### src/rtl/multicycle_control.sv
// multicycle_control: multi-cycle control sequencer for the Pillar core.
// Walks each instruction through IDLE/FETCH/DECODE/EXECUTE/MEMORY/WRITEBACK,
// driving a req/ready memory handshake with a bounded wait, and stops in HALT
// on a SYSTEM instruction or a bus-error timeout.
//
// Ports:
//   clk, reset               clock, synchronous active-high reset
//   mem_req_o/we/addr/wdata  memory request (we qualified by req)
//   mem_rdata_i, mem_ready_i read data and request completion
//   pc_i, pc_advance_o       fetch PC in, one-cycle PC-step pulse out
//   rs1_data_i, rs2_data_i   base register and store source values
//   ir_o, stage_o            instruction register, current stage code
//   ex_en_o, wb_en_o         execute / load-writeback strobes
//   wb_data_o                captured load data
//   halt_o, bus_err_o        halted flag, sticky bus-error flag
module multicycle_control #(
  parameter int unsigned XLEN         = 32,
  parameter int unsigned MEM_WAIT_MAX = 15,
  parameter int unsigned WAIT_W       = 4
) (
  input  logic            clk,
  input  logic            reset,
  output logic            mem_req_o,
  output logic            mem_we_o,
  output logic [XLEN-1:0] mem_addr_o,
  output logic [XLEN-1:0] mem_wdata_o,
  input  logic [XLEN-1:0] mem_rdata_i,
  input  logic            mem_ready_i,
  input  logic [XLEN-1:0] pc_i,
  output logic            pc_advance_o,
  input  logic [XLEN-1:0] rs1_data_i,
  input  logic [XLEN-1:0] rs2_data_i,
  output logic [31:0]     ir_o,
  output logic [2:0]      stage_o,
  output logic            ex_en_o,
  output logic            wb_en_o,
  output logic [XLEN-1:0] wb_data_o,
  output logic            halt_o,
  output logic            bus_err_o
);

  localparam logic [2:0] ST_IDLE      = 3'd0;
  localparam logic [2:0] ST_FETCH     = 3'd1;
  localparam logic [2:0] ST_DECODE    = 3'd2;
  localparam logic [2:0] ST_EXECUTE   = 3'd3;
  localparam logic [2:0] ST_MEMORY    = 3'd4;
  localparam logic [2:0] ST_WRITEBACK = 3'd5;
  localparam logic [2:0] ST_HALT      = 3'd6;

  localparam logic [6:0] OP_LOAD   = 7'b0000011;
  localparam logic [6:0] OP_STORE  = 7'b0100011;
  localparam logic [6:0] OP_SYSTEM = 7'b1110011;

  // A waiting cycle with this count is the last one allowed before timeout.
  localparam logic [WAIT_W-1:0] WAIT_LAST = WAIT_W'(MEM_WAIT_MAX - 1);

  logic [2:0]        state_q,    state_d;
  logic              mem_req_q,  mem_req_d;
  logic              mem_we_q,   mem_we_d;
  logic [XLEN-1:0]   mem_addr_q, mem_addr_d;
  logic [XLEN-1:0]   wdata_q,    wdata_d;
  logic [31:0]       ir_q,       ir_d;
  logic              pc_adv_q,   pc_adv_d;
  logic              ex_en_q,    ex_en_d;
  logic              wb_en_q,    wb_en_d;
  logic [XLEN-1:0]   wb_data_q,  wb_data_d;
  logic              halt_q,     halt_d;
  logic              bus_err_q,  bus_err_d;
  logic [WAIT_W-1:0] wait_cnt_q, wait_cnt_d;

  logic            is_load, is_store, is_system;
  logic            timeout, start_fetch;
  logic [XLEN-1:0] imm_i, imm_s;

  assign is_load   = (ir_q[6:0] == OP_LOAD);
  assign is_store  = (ir_q[6:0] == OP_STORE);
  assign is_system = (ir_q[6:0] == OP_SYSTEM);
  assign imm_i     = {{(XLEN-12){ir_q[31]}}, ir_q[31:20]};
  assign imm_s     = {{(XLEN-12){ir_q[31]}}, ir_q[31:25], ir_q[11:7]};
  // Ready on the last allowed cycle completes the request, so it beats timeout.
  assign timeout   = mem_req_q && !mem_ready_i && (wait_cnt_q == WAIT_LAST);

  always_comb begin
    state_d     = state_q;
    mem_req_d   = mem_req_q;
    mem_we_d    = mem_we_q;
    mem_addr_d  = mem_addr_q;
    wdata_d     = wdata_q;
    ir_d        = ir_q;
    pc_adv_d    = 1'b0;
    ex_en_d     = 1'b0;
    wb_en_d     = 1'b0;
    wb_data_d   = wb_data_q;
    halt_d      = halt_q;
    bus_err_d   = bus_err_q;
    wait_cnt_d  = wait_cnt_q;
    start_fetch = 1'b0;

    if (mem_req_q && !mem_ready_i) begin
      wait_cnt_d = wait_cnt_q + 1'b1;
    end

    case (state_q)
      ST_IDLE: start_fetch = 1'b1;
      ST_FETCH: begin
        if (mem_ready_i) begin
          ir_d      = mem_rdata_i[31:0];
          pc_adv_d  = 1'b1;
          mem_req_d = 1'b0;
          state_d   = ST_DECODE;
        end else if (timeout) begin
          bus_err_d = 1'b1;
          halt_d    = 1'b1;
          mem_req_d = 1'b0;
          state_d   = ST_HALT;
        end
      end
      ST_DECODE: begin
        if (is_system) begin
          halt_d  = 1'b1;
          state_d = ST_HALT;
        end else begin
          ex_en_d = !is_load && !is_store;
          state_d = ST_EXECUTE;
        end
      end
      ST_EXECUTE: begin
        if (is_load || is_store) begin
          mem_req_d  = 1'b1;
          mem_we_d   = is_store;
          mem_addr_d = rs1_data_i + (is_store ? imm_s : imm_i);
          if (is_store) begin
            wdata_d = rs2_data_i;
          end
          wait_cnt_d = '0;
          state_d    = ST_MEMORY;
        end else begin
          state_d = ST_WRITEBACK;
        end
      end
      ST_MEMORY: begin
        if (mem_ready_i) begin
          mem_req_d = 1'b0;
          mem_we_d  = 1'b0;
          if (is_load) begin
            wb_data_d = mem_rdata_i;
            wb_en_d   = (ir_q[11:7] != 5'd0);
            state_d   = ST_WRITEBACK;
          end else begin
            start_fetch = 1'b1;
          end
        end else if (timeout) begin
          bus_err_d = 1'b1;
          halt_d    = 1'b1;
          mem_req_d = 1'b0;
          mem_we_d  = 1'b0;
          state_d   = ST_HALT;
        end
      end
      ST_WRITEBACK: start_fetch = 1'b1;
      ST_HALT: begin
        mem_req_d = 1'b0;
        mem_we_d  = 1'b0;
      end
      default: state_d = ST_IDLE;
    endcase

    // A new fetch latches pc_i once; the address then holds until ready.
    if (start_fetch) begin
      mem_req_d  = 1'b1;
      mem_we_d   = 1'b0;
      mem_addr_d = pc_i;
      wait_cnt_d = '0;
      state_d    = ST_FETCH;
    end
  end

  always_ff @(posedge clk) begin
    if (reset) begin
      state_q    <= ST_IDLE;
      mem_req_q  <= 1'b0;
      mem_we_q   <= 1'b0;
      mem_addr_q <= '0;
      wdata_q    <= '0;
      ir_q       <= '0;
      pc_adv_q   <= 1'b0;
      ex_en_q    <= 1'b0;
      wb_en_q    <= 1'b0;
      wb_data_q  <= '0;
      halt_q     <= 1'b0;
      bus_err_q  <= 1'b0;
      wait_cnt_q <= '0;
    end else begin
      state_q    <= state_d;
      mem_req_q  <= mem_req_d;
      mem_we_q   <= mem_we_d;
      mem_addr_q <= mem_addr_d;
      wdata_q    <= wdata_d;
      ir_q       <= ir_d;
      pc_adv_q   <= pc_adv_d;
      ex_en_q    <= ex_en_d;
      wb_en_q    <= wb_en_d;
      wb_data_q  <= wb_data_d;
      halt_q     <= halt_d;
      bus_err_q  <= bus_err_d;
      wait_cnt_q <= wait_cnt_d;
    end
  end

  assign mem_req_o    = mem_req_q;
  assign mem_we_o     = mem_we_q;
  assign mem_addr_o   = mem_addr_q;
  assign mem_wdata_o  = wdata_q;
  assign pc_advance_o = pc_adv_q;
  assign ir_o         = ir_q;
  assign stage_o      = state_q;
  assign ex_en_o      = ex_en_q;
  assign wb_en_o      = wb_en_q;
  assign wb_data_o    = wb_data_q;
  assign halt_o       = halt_q;
  assign bus_err_o    = bus_err_q;

endmodule

### config.mk
export PLATFORM = asap7
export DESIGN_NAME = multicycle_control
export DESIGN_NICKNAME = d
export VERILOG_FILES = /design/src/rtl/multicycle_control.sv
export SDC_FILE = /design/constraint.sdc
export NUM_CORES = 1
export LEC_CHECK = 0
export BUFFER_PORTS_ARGS = -buffer_cell BUFx3_ASAP7_75t_R
export CAP_MARGIN = 5
export CORE_ASPECT_RATIO = 0.6
export CORE_MARGIN = 1
export CORE_UTILIZATION = 50
export CORNER = BC
export CTS_CLUSTER_SIZE = 16
export DETAILED_ROUTE_END_ITERATION = 8
export PLACE_DENSITY = 0.87
export RECOVER_POWER = 50
export REMOVE_ABC_BUFFERS = 1
export SYNTH_ARGS = -nofsm -noshare
export SYNTH_HDL_FRONTEND = slang
export SYNTH_SLANG_ARGS = --single-unit
### constraint.sdc
# times in ps, capacitances in fF
create_clock -name clk -period 425 [get_ports clk]
set_input_delay 42.5 -clock clk [delete_from_list [all_inputs] [get_ports clk]]
set_output_delay 42.5 -clock clk [all_outputs]
set_load 1 [all_outputs]
==> impl_metrics.py, run 1 <==
metrics = {
    "global_routing": {
        "track_usage": 0.126,
        "grt_pass1_wl_um": 4910,
        "grt_max_degree": 120,
        "grt_pass1_vias": 9496,
        "overflow": 0,
    },
    "finish": {
        "fill_cells": 1261,
        "post-route-util": 0.636,
        "insertedDiodeCount": 0,
        "most-common-layout-cells": "BUFx2, INVx1, DFFHQNx1",
        "finalInstanceArea_um2": 150,
        "drive_above_1_share": 0.500,
        "area_growth_pct": 25.9,
        "fin_nets": 1406,
        "layout.cells.non_filler": 1373,
        "final_common_cell": "BUFx2",
    },
    "clock_tree": {
        "post-cts-setup-buffers": 0,
        "cts_resized": 0,
        "clkTransAtPathRegs_ps": 15,
        "clock_latency_ps": 65,
        "clk_path_buf_depth": 2,
        "root_buffer": "BUFx4",
        "postCtsHoldBufs": 67,
        "cts_tree": "done",
        "cts_num_sinks": 142,
        "cts_made_buffers": 17,
        "htreeDepth": 4,
    },
    "floorplan": {
        "rows": 44,
        "ios": 269,
        "die_w_um": 21.9,
        "core_um2": 236,
        "die_y_um": 14.0,
        "start_util": 0.505,
        "die_area_um2": 306,
    },
    "place": {
        "dp_hpwl_um": 2330,
        "dp.cells": 1276,
        "dpl-instance-area_um2": 141,
        "globalplace.congestion": 0.585,
        "io_buffers": 268,
    },
    "synthesis": {
        "synth-simple-area-share": 0.183,
        "ys_seq_area_frac": 0.347,
        "synth.area.top_cells": "DFFHQNx1, OA211x2, AO21x1, NAND2x1, INVx1",
        "synth_top_flop_cell": "DFFHQNx1",
        "syn_area_um2": 119,
        "synth-seq-cells": 142,
        "synth_comb_area_leader": "compound AO/OA/AOI/OAI gates",
        "synthArstFlopShare": 0,
        "synth_cell_type_count": 42,
        "yosys_warnings": 1,
        "synth_top_area_cell": "DFFHQNx1",
        "synthCells": 983,
        "postSynthAreaPerCell_um2": 0.121,
        "yosys.area_share.xor_xnor": 0.0782,
        "synth.top_cell.area_share": 0.347,
        "synth-compound-area-share": 0.284,
        "synth-adder-area-share": 0.00391,
    },
    "hold_path": {
        "hp-class": "in2reg",
    },
    "route": {
        "drt_wl_total_um": 3210,
        "via_per_inst": 7.64,
        "antenna_left": 0,
        "vias": 10500,
        "firstDrtPassIters": 4,
        "wl_per_cell_um": 2.34,
        "drt_iter0_drc": 326,
        "wl_m2_um": 1200,
        "drcViolationCount": 0,
        "m3_length_um": 1310,
        "route.m4.wl_um": 560,
    },
    "power_and_ir_drop": {
        "p_int_mw": 1.13,
        "pwr-share-clk": 0.410,
        "p_seq_frac": 0.366,
        "power_density_nw_per_um2": 10000,
        "peakVddDrop_mv": 4.12,
        "sw_frac_of_total": 0.251,
        "p_comb_frac": 0.223,
        "p_sw_uw": 379,
        "p_leak_nw": 103,
    },
    "timing": {
        "relSlewSlack": 0.150,
        "period_needed_ps": 405,
        "worst_pin_slew_ps": 272,
        "report.final.slew_viol_count": 0,
        "final-hold-violation-count": 0,
        "finClkSkew_ps": 6.34,
        "rsz0062_at_grt": "false",
        "whs_ps": 4.22,
        "setup_viol": 0,
        "fmax_mhz": 2470,
        "finalCritPeriodShare": 0.953,
    },
    "critical_path": {
        "crit_arrival_ps": 454,
        "end_kind": "flip-flop",
        "cp_slowest_stage_delay_ps": 50,
        "critPathLaunchType": "flip-flop",
        "cp.required_ps": 474,
        "cp_max_fo": 8,
        "crit_type": "reg2reg",
        "worst_path_max_delay_cell": "DFFHQNx1",
        "crit_chain": "AND2x2 > AND5x1 > NAND2x1 > OA21x2 > NAND2x1 > FAx1 > AO21x1 > AO32x1 > AO32x2 > AO221x1 > AO32x1 > AO22x2 > XNOR2x1 > AOI21x1",
    },
    "outcome": {
        "status": "completed",
    },
    "flow_run": {
        "cap_violations": 0,
    },
}
-- final timing paths --
kind         startpoint        endpoint  slack, ps  cells after the start
min            pc_i[10]  mem_addr_o[10]          4                      3
min reg2reg   bus_err_o       bus_err_o         37                      1
max             ir_o[6]  mem_addr_o[30]         20                     14
max reg2reg     ir_o[6]  mem_addr_o[30]         20                     14
-- layer usage --
layer  up-vias  track usage  part of all wire
M7           -            0                 0
M6           0            0                 0
M5           0       0.0359             0.043
M4         163       0.0729              0.17
M3         979        0.210              0.41
M2        5391        0.301              0.37
M1        3959            -                 -
-- sequential cells by signal (all words and copies together), names as in the netlist --
name	cells
bus_err_o	1
ex_en_o	1
halt_o	1
ir_o	32
mem_addr_o	32
mem_req_o	1
mem_wdata_o	32
mem_we_o	1
pc_advance_o	1
stage_o	3
wait_cnt_q	4
wb_data_o	32
wb_en_o	1
-- cell usage after synthesis (2+ instances only) --
| master | instances |
|---|---|
| INVx1 | 155 |
| DFFHQNx1 | 142 |
| OA211x2 | 113 |
| AO21x1 | 103 |
| NAND2x1 | 86 |
| BUFx2 | 72 |
| AND2x2 | 36 |
| XNOR2x2 | 33 |
| AO32x1 | 29 |
| AND3x1 | 28 |
| OA21x2 | 25 |
| XOR2x2 | 23 |
| OR3x1 | 20 |
| NOR2x1 | 18 |
| OR4x1 | 18 |
| OR2x2 | 15 |
| AO221x1 | 8 |
| AND4x1 | 7 |
| AND5x1 | 6 |
| AOI21x1 | 6 |
| OR5x1 | 5 |
| AO22x1 | 4 |
| AO31x2 | 4 |
| OAI21x1 | 4 |
| AO22x2 | 2 |
| AOI211x1 | 2 |
| MAJx2 | 2 |
| OA31x2 | 2 |
| XNOR2x1 | 2 |
-- kinds of logic (layout without fill, tap and decap cells) --
group | Yosys count | in the layout
and+or+nand+nor | 241 | 241
buffers and inverters | 231 | 533
DFF | 142 | 142
AOI/OAI and AO/OA | 308 | 308
adders and majority gates | 3 | 3
xor gates and xnor gates | 58 | 58
-- final cells by class --
class | instances | area [um2] | share of cell area
Clock buffer | 27 | 6.01 | 0.0400
Tap cell | 88 | 2.57 | 0.0171
Multi-Input combinational cell | 610 | 65.5 | 0.436
Inverter | 157 | 6.93 | 0.0461
Timing Repair Buffer | 346 | 27.5 | 0.183
Clock inverter | 3 | 0.292 | 0.00194
Sequential cell | 142 | 41.4 | 0.276
-- power groups by stage --
stage	clock [mW]	combinational [mW]	sequential, mW
5_1_grt	0.636	0.350	0.553
2_1_floorplan	0	0.218	0.571
4_1_cts	0.621	0.343	0.553
3_3_place_gp	0	0.325	0.568
6_report	0.619	0.337	0.553
3_5_place_dp	0	0.327	0.568
-- stage by stage --
step                worst slack [ps]  TNS [ps]  total power, mW
CTS                             22.1         0             1.52
detailed placement              25.0         0            0.895
global route                    9.28         0             1.54
finish                          19.9         0             1.51
floorplan                      -17.6     -54.2            0.789
global placement                32.8         0            0.893
-- critical path: cells and delay by family (launching register included) --
kind                     cells  cell delay, ps
adder cells (fa/ha/maj)      1              24
AND/OR/NAND/NOR              4             101
AO/OA/AOI/OAI                8             196
flip-flops                   1              50
XOR/XNOR                     1              16
(Power assumes the default switching activity.)
==> run 2, diff against run 1 <==
==> constraint.sdc (replaced) <==
# times in ps, capacitances in fF
create_clock -name clk -period 425 [get_ports clk]
set_input_delay 85 -clock clk [delete_from_list [all_inputs] [get_ports clk]]
set_output_delay 85 -clock clk [all_outputs]
set_load 1 [all_outputs]
==> impl_metrics.py, run 2 (same netlist as run 1, synthesis figures left out) <==
metrics = {
    "clock_tree": {
        "clock_latency_ps": 63,
        "clk_path_buf_depth": 2,
        "cts_made_buffers": 17,
        "cts_tree": "done",
        "clkTransAtPathRegs_ps": 12,
        "cts_num_sinks": 142,
        "postCtsHoldBufs": 0,
        "root_buffer": "BUFx4",
        "cts_resized": 0,
        "post-cts-setup-buffers": 0,
        "htreeDepth": 4,
    },
    "place": {
        "dp_hpwl_um": 2360,
        "io_buffers": 268,
        "globalplace.congestion": 0.590,
    },
    "floorplan": {
        "die_y_um": 14.0,
        "die_w_um": 21.9,
        "ios": 269,
        "die_area_um2": 306,
        "start_util": 0.505,
        "rows": 44,
        "core_um2": 236,
    },
    "hold_path": {
        "hp-class": "in2reg",
        "holdPathStages": 2,
    },
    "global_routing": {
        "busiest_layer": "M2",
        "grt_pass1_vias": 9180,
        "grt.m4_usage": 0.0766,
        "grt_max_degree": 87,
        "grt_pass1_wl_um": 4810,
        "m3_usage": 0.200,
        "overflow": 0,
        "use_m2": 0.297,
        "track_usage": 0.123,
    },
    "critical_path": {
        "end_kind": "flip-flop",
        "cp.depth": 14,
        "cp_slowest_stage_delay_ps": 49,
        "cp.required_ps": 476,
        "crit_chain": "AND2x2 > AND5x1 > NAND2x1 > OA21x2 > NAND2x1 > FAx1 > AO21x1 > AO32x1 > AO32x2 > AO221x1 > AO32x1 > AO22x2 > XNOR2x1 > AOI21x1",
        "cp_max_fo": 8,
        "worst_path_max_delay_cell": "DFFHQNx1",
        "cp_top_family": "compound AO/OA/AOI/OAI gates",
        "crit_arrival_ps": 456,
        "crit_type": "reg2reg",
        "critPathLaunchType": "flip-flop",
        "critPathBufInv": 0,
        "r2r_cells": 14,
    },
    "route": {
        "m3_length_um": 1260,
        "drcViolationCount": 0,
        "via_per_inst": 7.75,
        "wl_m2_um": 1190,
        "drt_iter0_drc": 310,
        "wl_per_cell_um": 2.41,
        "drt_wl_total_um": 3150,
        "firstDrtPassIters": 5,
        "vias": 10100,
        "route.m4.wl_um": 565,
        "antenna_left": 0,
    },
    "timing": {
        "final-hold-violation-count": 0,
        "finClkSkew_ps": 3.89,
        "fmax_mhz": 2470,
        "setup_viol": 0,
        "rsz0062_at_grt": "false",
        "worst_pin_slew_ps": 213,
        "relSlewSlack": 0.335,
        "report.final.slew_viol_count": 0,
        "finalCritPeriodShare": 0.954,
        "period_needed_ps": 405,
    },
    "power_and_ir_drop": {
        "peakVddDrop_mv": 3.46,
        "sw_frac_of_total": 0.261,
        "power_mw": 1.39,
        "p_sw_uw": 363,
        "p_leak_nw": 99.4,
        "power_density_nw_per_um2": 9640,
        "pwr-share-clk": 0.370,
        "p_int_mw": 1.03,
        "p_seq_frac": 0.398,
        "p_comb_frac": 0.232,
    },
    "finish": {
        "most-common-layout-cells": "INVx1, BUFx3, DFFHQNx1",
        "drive_above_1_share": 0.472,
        "multi_input_area_um2": 65.5,
        "fin_nets": 1339,
        "seq_area_um2": 41.4,
        "fill_cells": 1274,
        "area_growth_pct": 20.9,
        "post-route-util": 0.611,
        "insertedDiodeCount": 0,
    },
    "flow_run": {
        "cap_violations": 0,
    },
    "outcome": {
        "status": "completed",
    },
}
==> run 2: path summary, 6_finish.rpt <==
check	startpoint	to	slack, ps
max	ir_o[6]	mem_addr_o[30]	20
min	reset	bus_err_o	36
max reg2reg	ir_o[6]	mem_addr_o[30]	20
min reg2reg	bus_err_o	bus_err_o	37
==> run 2: layer usage <==
layer,share of wire,up-vias
M1,-,3828
M2,0.38,5203
M3,0.40,936
M4,0.18,159
M5,0.042,2
M6,0,0
M7,0,-
==> run 2: layout make-up <==
class                           count  area share
Sequential cell                   142       0.287
Tap cell                           88      0.0178
Clock inverter                      3     0.00152
Multi-Input combinational cell    610       0.454
Timing Repair Buffer              279       0.158
Inverter                          157      0.0479
Clock buffer                       28      0.0341
==> run 2: worst register-to-register path, stage delays in order, from the launching register on <==
cell and delay (ps):
DFFHQNx1 49, AND2x2 20, AND5x1 49, NAND2x1 25, OA21x2 26, NAND2x1 11, FAx1 24, AO21x1 21
AO32x1 26, AO32x2 35, AO221x1 29, AO32x1 29, AO22x2 23, XNOR2x1 16, AOI21x1 9
==> run 2: power groups by stage <==
stage / clock [mW] / sequential [mW] / combinational (mW)
3_5_place_dp: 0 / 0.568 / 0.327
2_1_floorplan: 0 / 0.571 / 0.218
5_1_grt: 0.535 / 0.554 / 0.336
4_1_cts: 0.519 / 0.553 / 0.328
3_3_place_gp: 0 / 0.568 / 0.325
6_report: 0.515 / 0.553 / 0.323
==> run 2: metrics by stage <==
step / setup slack [ps] / TNS, ps / cell area, um2 / hold slack [ps] / cells
3_5_place_dp: 24.5 / 0 / 141 / 37.2 / 1276
4_1_cts: 22.4 / 0 / 146 / 33.5 / 1307
5_1_grt: 7.79 / 0 / 144 / 33.1 / 1307
2_1_floorplan: -17.6 / -54.2 / 114 / 35.0 / 909
3_3_place_gp: 32.2 / 0 / 141 / 36.4 / 1276
6_report: 19.7 / 0 / 144 / 36.0 / 1307
